File: src/rtl/seven_led_pkg.sv
// Constants and types shared by the binary-to-BCD converter and the seven_led display path.
package seven_led_pkg;
  localparam int NUM_DIGITS = 8;
  localparam int BCD_W      = 4;
  localparam int HEX_W      = 7;
  localparam logic [26:0] MAX_DEC = 27'd99_999_999;

  typedef enum logic {IDLE, CONV} state_t;
endpackage

File: src/rtl/bin_to_bcd_seq_if.sv
// Request/result bundle between the IO register (master) and the BCD converter (slave).
interface bin_to_bcd_seq_if #(parameter int DATA_W = 27);
  import seven_led_pkg::*;

  logic              i_valid;
  logic              o_ready;
  logic [DATA_W-1:0] i_data;
  logic              o_valid;
  logic              o_ovf;
  logic [HEX_W-1:0]  o_hex0_o, o_hex1_o, o_hex2_o, o_hex3_o;
  logic [HEX_W-1:0]  o_hex4_o, o_hex5_o, o_hex6_o, o_hex7_o;

  modport master (
    output i_valid, i_data,
    input  o_ready, o_valid, o_ovf,
    input  o_hex0_o, o_hex1_o, o_hex2_o, o_hex3_o,
    input  o_hex4_o, o_hex5_o, o_hex6_o, o_hex7_o
  );

  modport slave (
    input  i_valid, i_data,
    output o_ready, o_valid, o_ovf,
    output o_hex0_o, o_hex1_o, o_hex2_o, o_hex3_o,
    output o_hex4_o, o_hex5_o, o_hex6_o, o_hex7_o
  );
endinterface

File: src/rtl/dd_digit_adj.sv
// Double-dabble digit correction: add 3 to a BCD digit that is 5 or more before it is shifted.
module dd_digit_adj (
  input  logic [3:0] din,
  output logic [3:0] dout
);
  assign dout = (din >= 4'd5) ? din + 4'd3 : din;
endmodule

File: src/rtl/bin_to_bcd_seq.sv
// Sequential double-dabble converter: one iteration per clock, results held in
// output registers so the displays never see partial digits.
module bin_to_bcd_seq
  import seven_led_pkg::*;
#(
  parameter int DATA_W = 27
) (
  input  logic              i_clk,
  input  logic              i_rst,
  bin_to_bcd_seq_if.slave   bus
);
  localparam int CNT_W = $clog2(DATA_W);
  localparam logic [CNT_W-1:0] LAST = CNT_W'(DATA_W - 1);

  state_t                               state;
  logic [DATA_W-1:0]                    bin_q, bin_nxt;
  logic [NUM_DIGITS-1:0][BCD_W-1:0]     bcd_q, bcd_adj, bcd_nxt, hex_q;
  logic [CNT_W-1:0]                     cnt;
  logic                                 ovf_pend, ovf_q, ready_q, valid_q;

  for (genvar g = 0; g < NUM_DIGITS; g++) begin : g_adj
    dd_digit_adj u_adj (.din(bcd_q[g]), .dout(bcd_adj[g]));
  end

  // Adjust on the pre-shift digits, then shift the whole {bcd, bin} word left.
  assign {bcd_nxt, bin_nxt} = {bcd_adj, bin_q} << 1;

  always_ff @(posedge i_clk) begin
    if (i_rst) begin
      state    <= IDLE;
      bin_q    <= '0;
      bcd_q    <= '0;
      cnt      <= '0;
      ovf_pend <= 1'b0;
      hex_q    <= '0;
      ovf_q    <= 1'b0;
      ready_q  <= 1'b1;
      valid_q  <= 1'b0;
    end else begin
      valid_q <= 1'b0;
      case (state)
        IDLE: begin
          if (bus.i_valid) begin
            // Out-of-range values saturate so every digit stays within 0..9.
            if (bus.i_data > DATA_W'(MAX_DEC)) begin
              bin_q    <= DATA_W'(MAX_DEC);
              ovf_pend <= 1'b1;
            end else begin
              bin_q    <= bus.i_data;
              ovf_pend <= 1'b0;
            end
            bcd_q   <= '0;
            cnt     <= '0;
            ready_q <= 1'b0;
            state   <= CONV;
          end
        end
        CONV: begin
          bcd_q <= bcd_nxt;
          bin_q <= bin_nxt;
          cnt   <= cnt + CNT_W'(1);
          if (cnt == LAST) begin
            hex_q   <= bcd_nxt;
            ovf_q   <= ovf_pend;
            valid_q <= 1'b1;
            ready_q <= 1'b1;
            state   <= IDLE;
          end
        end
        default: state <= IDLE;
      endcase
    end
  end

  assign bus.o_ready  = ready_q;
  assign bus.o_valid  = valid_q;
  assign bus.o_ovf    = ovf_q;
  assign bus.o_hex0_o = {{(HEX_W-BCD_W){1'b0}}, hex_q[0]};
  assign bus.o_hex1_o = {{(HEX_W-BCD_W){1'b0}}, hex_q[1]};
  assign bus.o_hex2_o = {{(HEX_W-BCD_W){1'b0}}, hex_q[2]};
  assign bus.o_hex3_o = {{(HEX_W-BCD_W){1'b0}}, hex_q[3]};
  assign bus.o_hex4_o = {{(HEX_W-BCD_W){1'b0}}, hex_q[4]};
  assign bus.o_hex5_o = {{(HEX_W-BCD_W){1'b0}}, hex_q[5]};
  assign bus.o_hex6_o = {{(HEX_W-BCD_W){1'b0}}, hex_q[6]};
  assign bus.o_hex7_o = {{(HEX_W-BCD_W){1'b0}}, hex_q[7]};
endmodule

File: src/flat_wrapper.sv
// flat-port wrapper written by rule: the top's interface ports become plain ports
module bin_to_bcd_seq_flat import seven_led_pkg::*;
#(
  parameter int DATA_W = 27
)
  (i_clk, i_rst, bus_i_valid, bus_i_data, bus_o_ready, bus_o_valid, bus_o_ovf, bus_o_hex0_o, bus_o_hex1_o, bus_o_hex2_o, bus_o_hex3_o, bus_o_hex4_o, bus_o_hex5_o, bus_o_hex6_o, bus_o_hex7_o);
  bin_to_bcd_seq_if #(.DATA_W(DATA_W)) bus_i ();
  input  logic i_clk;
  input  logic i_rst;
  input wire logic [$bits(bus_i.i_valid)-1:0] bus_i_valid;
  input wire logic [$bits(bus_i.i_data)-1:0] bus_i_data;
  output wire logic [$bits(bus_i.o_ready)-1:0] bus_o_ready;
  output wire logic [$bits(bus_i.o_valid)-1:0] bus_o_valid;
  output wire logic [$bits(bus_i.o_ovf)-1:0] bus_o_ovf;
  output wire logic [$bits(bus_i.o_hex0_o)-1:0] bus_o_hex0_o;
  output wire logic [$bits(bus_i.o_hex1_o)-1:0] bus_o_hex1_o;
  output wire logic [$bits(bus_i.o_hex2_o)-1:0] bus_o_hex2_o;
  output wire logic [$bits(bus_i.o_hex3_o)-1:0] bus_o_hex3_o;
  output wire logic [$bits(bus_i.o_hex4_o)-1:0] bus_o_hex4_o;
  output wire logic [$bits(bus_i.o_hex5_o)-1:0] bus_o_hex5_o;
  output wire logic [$bits(bus_i.o_hex6_o)-1:0] bus_o_hex6_o;
  output wire logic [$bits(bus_i.o_hex7_o)-1:0] bus_o_hex7_o;
  assign bus_i.i_valid = bus_i_valid;
  assign bus_i.i_data = bus_i_data;
  assign bus_o_ready = bus_i.o_ready;
  assign bus_o_valid = bus_i.o_valid;
  assign bus_o_ovf = bus_i.o_ovf;
  assign bus_o_hex0_o = bus_i.o_hex0_o;
  assign bus_o_hex1_o = bus_i.o_hex1_o;
  assign bus_o_hex2_o = bus_i.o_hex2_o;
  assign bus_o_hex3_o = bus_i.o_hex3_o;
  assign bus_o_hex4_o = bus_i.o_hex4_o;
  assign bus_o_hex5_o = bus_i.o_hex5_o;
  assign bus_o_hex6_o = bus_i.o_hex6_o;
  assign bus_o_hex7_o = bus_i.o_hex7_o;
  bin_to_bcd_seq #(.DATA_W(DATA_W)) u_core (.i_clk(i_clk), .i_rst(i_rst), .bus(bus_i));
endmodule
File: config.mk
export PLATFORM = asap7
export DESIGN_NAME = bin_to_bcd_seq_flat
export DESIGN_NICKNAME = d
export VERILOG_FILES = /design/src/rtl/seven_led_pkg.sv /design/src/rtl/bin_to_bcd_seq_if.sv /design/src/rtl/dd_digit_adj.sv /design/src/rtl/bin_to_bcd_seq.sv /design/src/flat_wrapper.sv
export SDC_FILE = /design/constraint.sdc
export NUM_CORES = 1
export LEC_CHECK = 0
export BUFFER_PORTS_ARGS = -buffer_cell BUFx3_ASAP7_75t_R
export CAP_MARGIN = 40
export CORE_MARGIN = 2
export CORE_UTILIZATION = 49
export CORNER = BC
export CTS_CLUSTER_DIAMETER = 40
export DETAILED_ROUTE_END_ITERATION = 7
export HOLD_SLACK_MARGIN = 12.0
export PLACE_DENSITY = 0.81
export SYNTH_ARGS = -nofsm -noshare
export SYNTH_HDL_FRONTEND = slang
export SYNTH_SLANG_ARGS = --single-unit
File: constraint.sdc
# times in ps, capacitances in fF
create_clock -name i_clk -period 230 [get_ports i_clk]
set_input_delay 57.5 -clock i_clk [delete_from_list [all_inputs] [get_ports i_clk]]
set_output_delay 57.5 -clock i_clk [all_outputs]
set_load 5 [all_outputs]
Word level (Yosys, flattened, before mapping) --
Index checks and enable logic that the tools add are counted.
Word-level totals: bits in registers 101, input port bits 30, logic and storage cells 72
Operators by class: equality and inequality tests 3, reduce and logical (&&, ||, !) cells 4, $lt $le $gt $ge 9, muxes and demuxes 23, $add $sub $neg 9, bitwise operators 1
Operators with widths (count):
- $pmux 32 s2 | 1
- $mux 27 | 2
- $pmux 27 s2 | 1
- $ge 4x3->1 const B | 8
- $mux 32 | 1
- $add 4x2->4 const B | 7
- $mux 4 | 7
- $gt 27x27->1 const B | 1
- $pmux 5 s2 | 1
- $mux 1 | 6
- $reduce_and 2->1 | 3
- $add 5x1->5 const B | 1
- $eq 5x5->1 const B | 1
- $mux 5 | 1
- $ne 2x2->1 const B | 2
- $pmux 1 s2 | 2
- $add 3x2->3 const B | 1
- $mux 3 | 1
- $reduce_or 2->1 | 1
- $not 1->1 | 1

Logic depth before layout (Yosys ltp) --
Gate-level depths: netlist (run 1).
word-level depth 4, mapped depth 7, mapped depth without buffers 4

Modules after synthesis --
A second synthesis (run 1) with hierarchy kept.
Second synthesis, totals: cell total of the unflattened synthesis 729, area total of the unflattened synthesis 85.599 um2
Modules (own cells, without submodules):
- bin_to_bcd_seq | sequential area each 29.452 um2, area an instance 75.335 um2, cells an instance 625, times used 1
- dd_digit_adj | sequential area each 0.000 um2, area an instance 1.283 um2, cells an instance 13, times used 8

Worst setup path after synthesis (run 1) --
Ideal clock, no wire load.
kind input to register, start input port bus_i_valid, end register u_core.bin_q[0], required time 214.9 ps, data arrival time 187.6 ps, setup time 15.1 ps, buffers on the path 3, path slack 27.2 ps, stages 7, cell sequence BUFx2 BUFx2 BUFx2 NOR2x1 AO21x1 AND3x1 AO211x2
On the way: word-level cells in the longest chain between the ends 1
RTL lines:
- start, declared | line flat_wrapper.sv:10 | input wire logic [$bits(bus_i.i_valid)-1:0] bus_i_valid;
- $ne 2x2->1 (no source line)
- end signal, assigned | line bin_to_bcd_seq.sv:46 | bin_q <= DATA_W'(MAX_DEC);
- end signal, assigned | line bin_to_bcd_seq.sv:49 | bin_q <= bus.i_data;
- end signal, assigned | line bin_to_bcd_seq.sv:60 | bin_q <= bin_nxt;
- end, declared | line bin_to_bcd_seq.sv:16 | logic [DATA_W-1:0] bin_q, bin_nxt;
No other way between the ends. A chain may end at the register's enable or synchronous reset.

Worst setup path after layout (run 1) --
start register u_core.state, end register u_core.hex_q (netlist bit u_core.bus.o_hex3_o[2])
On the way: word-level cells in the longest chain between the ends 1
RTL lines:
- start, declared | line bin_to_bcd_seq.sv:15 | state_t state;
- start signal, assigned | line bin_to_bcd_seq.sv:30 | state <= IDLE;
- start signal, assigned | line bin_to_bcd_seq.sv:55 | state <= CONV;
- start signal, assigned | line bin_to_bcd_seq.sv:67 | state <= IDLE;
- $reduce_and 2->1 (no source line)
- end signal, assigned | line bin_to_bcd_seq.sv:63 | hex_q <= bcd_nxt;
- end, declared | line bin_to_bcd_seq.sv:17 | logic [NUM_DIGITS-1:0][BCD_W-1:0] bcd_q, bcd_adj, bcd_nxt, hex_q;
No other way between the ends.

==> impl_metrics.py, run 1 <==
metrics = {
    "floorplanning": {
        "initial_core_util_pct": 50.1,
        "ios": 89,
        "coreArea_um2": 169,
        "die_w_um": 17.2,
        "die_area_um2": 295,
        "die_h_um": 17.2,
        "rows": 48,
    },
    "sta": {
        "rsz0062_at_grt": "false",
        "slew_violations": 0,
        "hold_viol": 0,
        "min_period_over_period_pct": 89.4,
        "finClkSkew_ps": 3.57,
        "tightest_slew_ps": 91.7,
        "tns_ps": 0,
        "layout_min_cycle_time_ps": 206,
        "slew_headroom_pct": 71.3,
        "finalSetupViolCount": 0,
        "fin_ws_ps": 24.3,
        "timing.fmax_ghz": 4.86,
    },
    "yosys": {
        "yosys.area.top_type": "DFFHQNx1",
        "synth_most_common_cell": "DFFHQNx1",
        "yosysWarnings": 1,
        "syn_area_per_cell_um2": 0.121,
        "synth_area_um2": 84.9,
        "yosys-top-cells-area": "DFFHQNx1 (35%), OR3x1 (7.1%), AO21x1 (6.2%)",
        "synthArstFlopShare_pct": 0,
        "dominantRegCellSynth": "DFFHQNx1",
        "yosys.area.top_type_share_pct": 34.7,
        "ys_ff_latch": 101,
        "netlist_instances": 701,
        "synth.top_cells.by_count": "DFFHQNx1 (101), BUFx2 (71), OR3x1 (69)",
        "ys_seq_area_share_pct": 34.7,
        "ys_types": 31,
    },
    "clock_tree": {
        "cts_buffer_depth": 2,
        "clkSinkCount": 101,
        "clk_latency_ps": 50,
        "cts_tree": "done",
        "path_clk_slew_ps": 21,
        "postCtsSetupBuffers": 0,
        "holdBufCountCts": 0,
        "htreeDepth": 3,
        "cts_made_buffers": 9,
        "cts_resized": 0,
        "clockRootBuffer": "BUFx4",
    },
    "placed_design": {
        "io_buffers": 64,
        "gp_congestion": 0.544,
        "hpwlAfterDp_um": 1270,
        "preCtsSetupSlack_ps": 22.8,
    },
    "run": {
        "max_cap_violations": 0,
    },
    "finish": {
        "syn2layout_area_growth_pct": 9.60,
        "drive_gt1_share_pct": 27.1,
        "register_area_um2": 29.5,
        "final_nets": 774,
        "multi_input_area_um2": 46.7,
        "fillers": 870,
        "antenna_cells": 0,
    },
    "critical_path": {
        "reg2reg_to": "u_core.bus.o_hex3_o[2]",
        "cp_max_fo": 13,
        "start_kind": "flip-flop",
        "crit_type": "reg2reg",
        "r2r_slack_ps": 24,
        "rr_worst_depth": 4,
        "end_kind": "flip-flop",
        "cp_data_arrival_time_ps": 242,
        "cp_data_required_time_ps": 267,
        "r2r-start": "u_core.state",
    },
    "global_routing": {
        "first_global_vias": 5825,
        "grt-ovfl-total": 0,
        "grt_first_pass_wirelength_um": 2810,
        "grt_max_degree": 54,
        "gr-usage-all-layers_pct": 7.00,
    },
    "worst_hold_path": {
        "hp-class": "in2reg",
        "hold_path_depth": 3,
        "min_from": "bus_i_data[8]",
        "min_to": "u_core.bin_q[8]",
    },
    "routing": {
        "drc": 0,
        "post_drt_wl_per_cell_um": 2.06,
        "avgViaCountPerCell": 7.39,
        "ant_nets": 0,
        "drt_first_pass_iters": 4,
        "totalWireLength_um": 1740,
        "num_vias": 6240,
        "drt_iter0_markers": 251,
    },
    "power": {
        "vdd_drop_max_mv": 5.66,
        "power_switching_w": 0.000352,
        "p_sw_share_pct": 25.7,
        "total_power_w": 0.00137,
        "clockPowerShare_pct": 34.6,
        "p_comb_share_pct": 14.6,
        "seqPwrFrac_pct": 50.8,
        "p_leak_nw": 59.5,
        "p_per_area_nw_per_um2": 14700,
        "intPower_w": 0.00102,
    },
    "run_status": {
        "status": "completed",
    },
}
[cell type report]
class,instances,area share [%]
tie,24,1.13
sequential,101,31.7
clock buffer,14,2.34
clock inverter,1,0.0784
inverter,68,3.21
timing repair buffer,85,8.43
tap,96,3.01
multi-input combinational,455,50.1
[how the worst max path moves through the flow]
stage          slack [ps]                      to         start  cells past startpoint
5_1_grt                17  u_core.bus.o_hex3_o[1]  u_core.state                      4
6_report               24  u_core.bus.o_hex3_o[2]  u_core.state                      4
4_1_cts                24  u_core.bus.o_hex3_o[2]  u_core.state                      4
2_1_floorplan          27         u_core.bin_q[0]   bus_i_valid                      7
3_3_place_gp           26        u_core.bin_q[24]   bus_i_valid                      6
3_5_place_dp           23        u_core.bin_q[16]   bus_i_valid                      6
[through the flow]
step	util [%]	instance area [um^2]	hold slack [ps]	instances
after floorplan	-	85.9	34.0	724
after global placement	53.6	90.8	38.6	829
after detailed placement	53.6	90.8	38.9	829
after CTS	54.9	93.0	31.5	844
after global routing	54.9	93.0	29.3	844
final	54.9	93.0	32.1	844
[power groups by stage]
| stage | clock network (W) | registers (W) | logic (W) |
|---|---|---|---|
| after CTS | 0.000475 | 0.000696 | 0.000198 |
| final | 0.000473 | 0.000696 | 0.000200 |
| after floorplan | 0 | 0.000719 | 0.000177 |
| after detailed placement | 0 | 0.000722 | 0.000198 |
| after global placement | 0 | 0.000722 | 0.000194 |
| after global routing | 0.000495 | 0.000697 | 0.000208 |
[metal layers]
layer  wire length [um]  global-route usage, %  vias up
M5                   35                   1.32        0
M2                  660                   15.2     3332
M3                  867                   14.3      391
M6                    0                      0        0
M4                  175                   3.00       49
M7                    0                      0        -
M1                    -                      -     2468
[flip-flops by register name (all words and copies together) (netlist names)]
signal               cells
u_core.ovf_pend          1
u_core.bus.o_hex1_o      4
u_core.cnt               5
u_core.state             1
u_core.bus.o_hex5_o      4
u_core.bus.o_ready       1
u_core.bin_q            27
u_core.bus.o_hex4_o      4
u_core.bus.o_hex6_o      4
u_core.bus.o_hex7_o      4
u_core.bus.o_valid       1
u_core.bus.o_hex2_o      4
u_core.bus.o_ovf         1
u_core.bcd_q            32
u_core.bus.o_hex3_o      4
u_core.bus.o_hex0_o      4
[logic make-up after synthesis]
logic type / synth area share (%)
other cells: 0.0515
buf+inv: 10.3
flops: 34.7
xor+xnor: 1.51
simple gates: 26.0
compound gates: 27.4
[cells in the final DEF (no fill, tap or decap), types with 8 or more instances in the layout]
cell type / Yosys / layout
AND2x2: 34 / 34
OAI21x1: 11 / 11
AO32x1: 24 / 24
BUFx4: 0 / 9
TIELOx1: 1 / 24
NAND2x1: 55 / 55
OR2x2: 20 / 20
AND3x1: 32 / 32
DFFHQNx1: 101 / 101
AOI21x1: 36 / 36
NOR2x1: 21 / 21
OA211x2: 31 / 31
INVx1: 68 / 67
AOI211x1: 26 / 26
BUFx3: 1 / 78
AO21x1: 60 / 60
OR3x1: 69 / 69
XNOR2x2: 8 / 8
[worst max-delay path, stage by stage, from the launching register on]
cell and delay, ps:
DFFHQNx1 58, OR2x2 23, OR5x1 61, BUFx3 34
AOI211x1 12
(Power assumes the default switching activity.)
==> run 2: changes to the inputs <==
Settings changed: CORE_UTILIZATION 49 to 59, PLACE_DENSITY 0.81 to 0.93.
==> impl_metrics.py, run 2 (synthesized netlist as in run 1, its figures left out) <==
metrics = {
    "run_status": {
        "status": "completed",
    },
    "sta": {
        "slew_headroom_pct": 57.4,
        "slew_violations": 0,
        "tightest_slew_ps": 136,
        "finalSetupViolCount": 0,
        "timing.fmax_ghz": 5.05,
        "tns_ps": 0,
        "layout_min_cycle_time_ps": 198,
        "hold_viol": 0,
        "finClkSkew_ps": 3.80,
        "rsz0062_at_grt": "false",
        "min_period_over_period_pct": 86.2,
    },
    "clock_tree": {
        "clkSinkCount": 101,
        "htreeDepth": 3,
        "cts_buffer_depth": 2,
        "cts_tree": "done",
        "postCtsSetupBuffers": 0,
        "clk_latency_ps": 50,
        "path_clk_slew_ps": 21,
        "clockRootBuffer": "BUFx4",
        "holdBufCountCts": 0,
        "cts_made_buffers": 9,
        "cts_resized": 0,
    },
    "routing": {
        "totalWireLength_um": 1700,
        "wl_m4_um": 197,
        "post_drt_wl_per_cell_um": 2.03,
        "ant_nets": 0,
        "drt_first_pass_iters": 3,
        "avgViaCountPerCell": 7.50,
        "drc": 0,
        "num_vias": 6256,
        "routed-wl-m3_um": 857,
        "m2_length_um": 612,
        "drt_iter0_markers": 245,
    },
    "power": {
        "vdd_drop_max_mv": 5.32,
        "p_leak_nw": 58.6,
        "p_per_area_nw_per_um2": 13600,
    },
    "global_routing": {
        "grt_first_pass_wirelength_um": 2780,
        "use_m2_pct": 17.5,
        "gr-usage-all-layers_pct": 7.92,
        "first_global_vias": 5841,
        "grt_use_m4_pct": 3.23,
        "busiest_layer": "M2",
        "m3_usage_pct": 16.3,
        "grt_max_degree": 62,
        "grt-ovfl-total": 0,
    },
    "placed_design": {
        "hpwlAfterDp_um": 1240,
        "placed_cells": 820,
        "gp_congestion": 0.552,
        "place_area_um2": 90.5,
        "io_buffers": 64,
    },
    "finish": {
        "top_register": "u_core.bcd_q",
        "reg.largest.list": "u_core.bcd_q: 32 flops, u_core.bin_q: 27 flops, u_core.cnt: 5 flops",
        "final_nets": 775,
        "syn2layout_area_growth_pct": 8.35,
        "layout_commonest_cell": "DFFHQNx1",
        "post-route-cell-area_um2": 92.0,
        "antenna_cells": 0,
        "final_cells": 834,
        "largest_reg_flops": 32,
        "drive_gt1_share_pct": 27.1,
        "post-route-util_pct": 66.4,
        "most-common-layout-cells": "DFFHQNx1 (101), BUFx3 (80), OR3x1 (69)",
        "fillers": 697,
    },
    "critical_path": {
        "cp_data_arrival_time_ps": 235,
        "cp_max_fo": 42,
        "start_kind": "flip-flop",
        "crit_type": "reg2reg",
        "end_kind": "flip-flop",
        "cp_data_required_time_ps": 266,
    },
    "floorplanning": {
        "die_h_um": 16.0,
        "die_area_um2": 256,
        "initial_core_util_pct": 61.3,
        "coreArea_um2": 139,
        "die_w_um": 16.0,
        "ios": 89,
        "rows": 43,
    },
    "run": {
        "max_cap_violations": 0,
    },
    "worst_hold_path": {
        "hp-class": "in2reg",
    },
}
## run 2: cell types whose count changed in the layout (fill, tap and decap cells not counted)
cell	delta
BUFx6f	-1
BUFx2	-2
BUFx3	+2
BUFx24	-2
INVx3	+3
## run 2: final timing paths
kind,slack [ps],startpoint,endpoint,cells past startpoint
worst min-delay path,33,bus_i_data[9],u_core.bin_q[9],3
worst max-delay path,32,u_core.state,u_core.cnt[1],5
worst max register to register,32,u_core.state,u_core.cnt[1],5
worst min register to register,36,u_core.bus.o_ready,u_core.bus.o_ready,1
## run 2: metrics by stage
| step | worst slack [ps] | hold slack (ps) | total power (W) |
|---|---|---|---|
| 2_1_floorplan | 27.2 | 34.0 | 0.000896 |
| 3_3_place_gp | 29.8 | 35.0 | 0.000917 |
| 3_5_place_dp | 26.7 | 35.6 | 0.000921 |
| 4_1_cts | 35.4 | 31.0 | 0.00125 |
| 5_1_grt | 28.2 | 30.1 | 0.00128 |
| 6_report | 31.8 | 32.6 | 0.00125 |
## run 2: area by class of cell
type,instances,area [um^2],share of cell area (%)
clock buffers,10,1.15,1.25
clock inverters,4,0.292,0.317
inverters,68,2.99,3.25
multi-input cells,455,46.7,50.7
flip-flops and latches,101,29.5,32.0
well taps,86,2.51,2.73
tie cells,24,1.05,1.14
repair buffers,86,7.87,8.56
## run 2: worst max-delay path, stage by stage (launching register included)
cell,delay (ps)
DFFHQNx1,59
INVx2,24
BUFx3,44
OR3x1,32
OA21x2,14
NOR2x1,7
## run 2: report_power, final
part / internal [W] / total (W) / switching, W
combinational: 0.0000862 / 0.000201 / 0.000114
clock: 0.000133 / 0.000353 / 0.000220
sequential: 0.000680 / 0.000696 / 0.0000159
## run 2: per-layer routing
layer / vias to the layer above / part of all wire [%]
M1: 2469 / -
M2: 3291 / 36
M3: 443 / 51
M4: 53 / 12
M5: 0 / 1.7
M6: 0 / 0
M7: - / 0
==> run 3: changes to the inputs <==
Settings changed: CORE_UTILIZATION 59 to 45, PLACE_DENSITY 0.93 to 0.76, RECOVER_POWER from default to 50.
==> impl_metrics.py, run 3 (synthesized netlist as in run 1, its figures left out) <==
metrics = {
    "global_routing": {
        "grt_max_degree": 62,
        "grt_first_pass_wirelength_um": 2710,
        "gr-usage-all-layers_pct": 6.31,
        "grt-ovfl-total": 0,
        "first_global_vias": 5595,
    },
    "critical_path": {
        "end_kind": "flip-flop",
        "crit_type": "reg2reg",
        "start_kind": "flip-flop",
        "reg2reg_to": "u_core.bcd_q[0]",
        "r2r-start": "u_core.state",
        "cp_data_arrival_time_ps": 246,
        "cp_data_required_time_ps": 269,
        "rr_worst_depth": 5,
        "cp_max_fo": 34,
        "r2r_slack_ps": 23,
    },
    "sta": {
        "slew_violations": 0,
        "rsz0062_at_grt": "false",
        "tns_ps": 0,
        "finalSetupViolCount": 0,
        "timing.fmax_ghz": 4.83,
        "tightest_slew_ps": 189,
        "hold_viol": 0,
        "min_period_over_period_pct": 89.9,
        "slew_headroom_pct": 40.8,
        "finClkSkew_ps": 3.05,
        "layout_min_cycle_time_ps": 207,
    },
    "power": {
        "clockPowerShare_pct": 33.2,
        "p_per_area_nw_per_um2": 14400,
        "p_comb_share_pct": 15.1,
        "intPower_w": 0.000978,
        "p_sw_share_pct": 27.2,
        "seqPwrFrac_pct": 51.7,
        "power_switching_w": 0.000364,
        "vdd_drop_max_mv": 5.00,
        "p_leak_nw": 58.9,
    },
    "clock_tree": {
        "cts_made_buffers": 9,
        "cts_tree": "done",
        "path_clk_slew_ps": 22,
        "htreeDepth": 3,
        "cts_resized": 0,
        "clkSinkCount": 101,
        "holdBufCountCts": 0,
        "clockRootBuffer": "BUFx4",
        "clk_latency_ps": 50,
        "postCtsSetupBuffers": 0,
        "cts_buffer_depth": 2,
    },
    "worst_hold_path": {
        "hold_path_depth": 3,
        "min_to": "u_core.bin_q[8]",
        "min_from": "bus_i_data[8]",
        "hp-class": "in2reg",
    },
    "routing": {
        "m2_length_um": 698,
        "drt_first_pass_iters": 4,
        "topRoutingLayerUsed": "M5",
        "avgViaCountPerCell": 7.10,
        "drt_iter0_markers": 162,
        "drc": 0,
        "routed-wl-m3_um": 812,
        "totalWireLength_um": 1680,
        "ant_nets": 0,
        "wl_m4_um": 151,
        "post_drt_wl_per_cell_um": 1.97,
        "num_vias": 6073,
    },
    "finish": {
        "largest_reg_flops": 32,
        "layout_commonest_cell": "DFFHQNx1",
        "post-route-util_pct": 50.5,
        "post-route-cell-area_um2": 93.1,
        "most-common-layout-cells": "DFFHQNx1 (101), OR3x1 (69), INVx1 (68)",
        "antenna_cells": 0,
        "reg.largest.list": "u_core.bcd_q: 32 flops, u_core.bin_q: 27 flops, u_core.cnt: 5 flops",
        "final_cells": 855,
        "final_nets": 780,
        "drive_gt1_share_pct": 27.7,
        "top_register": "u_core.bcd_q",
        "syn2layout_area_growth_pct": 9.70,
    },
    "placed_design": {
        "place_area_um2": 91.4,
        "hpwlAfterDp_um": 1190,
        "placed_cells": 839,
        "gp_congestion": 0.539,
        "io_buffers": 64,
    },
    "floorplanning": {
        "die_h_um": 17.7,
        "die_area_um2": 314,
        "ios": 89,
        "die_w_um": 17.7,
        "coreArea_um2": 184,
        "rows": 50,
        "initial_core_util_pct": 46.0,
    },
    "run": {
        "max_cap_violations": 0,
    },
    "run_status": {
        "status": "completed",
    },
}
-- run 3: cell count changes in the layout (fill, tap and decap cells not counted), sizes merged --
cell  before  now
BUF       96  104
INV       72   71
-- run 3: cell type report --
class | count | area (um^2)
multi-input cells | 455 | 46.7
inverters | 68 | 2.97
clock inverters | 3 | 0.262
repair buffers | 91 | 7.99
fillers | 996 | 91.3
well taps | 100 | 2.92
tie cells | 24 | 1.05
flip-flops and latches | 101 | 29.5
clock buffers | 13 | 1.82
-- run 3: worst max-delay path by stage --
stage / end / slack [ps] / depth (start not counted) / from
CTS: u_core.bus.o_hex5_o[2] / 37 / 6 / u_core.state
detailed placement: u_core.bin_q[2] / 25 / 6 / bus_i_valid
finish: u_core.bcd_q[0] / 23 / 5 / u_core.state
floorplan: u_core.bin_q[0] / 27 / 7 / bus_i_valid
global placement: u_core.bin_q[1] / 27 / 6 / bus_i_valid
global route: u_core.bcd_q[0] / 26 / 5 / u_core.state
-- run 3: power by group through the flow --
stage | registers [W] | logic (W) | clock network (W)
2_1_floorplan | 0.000719 | 0.000177 | 0
3_3_place_gp | 0.000721 | 0.000201 | 0
3_5_place_dp | 0.000721 | 0.000203 | 0
4_1_cts | 0.000694 | 0.000203 | 0.000450
5_1_grt | 0.000695 | 0.000213 | 0.000467
6_report | 0.000694 | 0.000203 | 0.000445
-- run 3: routing by layer --
layer  up-vias  GRT usage (%)
M1        2481              -
M2        3234           14.8
M3         316           12.3
M4          42           2.53
M5           0          0.885
M6           0              0
M7           -              0
-- run 3: worst max-delay path: stages, from the launching register on --
cell	delay, ps
DFFHQNx1	49
INVx1	38
BUFx3	43
OR3x1	31
OA21x2	14
NOR2x1	7
-- run 3: metrics by stage --
step                hold slack [ps]  total power, W  setup slack [ps]
floorplan                      34.0        0.000896              27.2
global placement               38.5        0.000923              26.6
detailed placement             37.3        0.000924              25.1
CTS                            29.4         0.00135              36.6
global route                   28.7         0.00138              25.8
finish                         31.2         0.00134              23.2
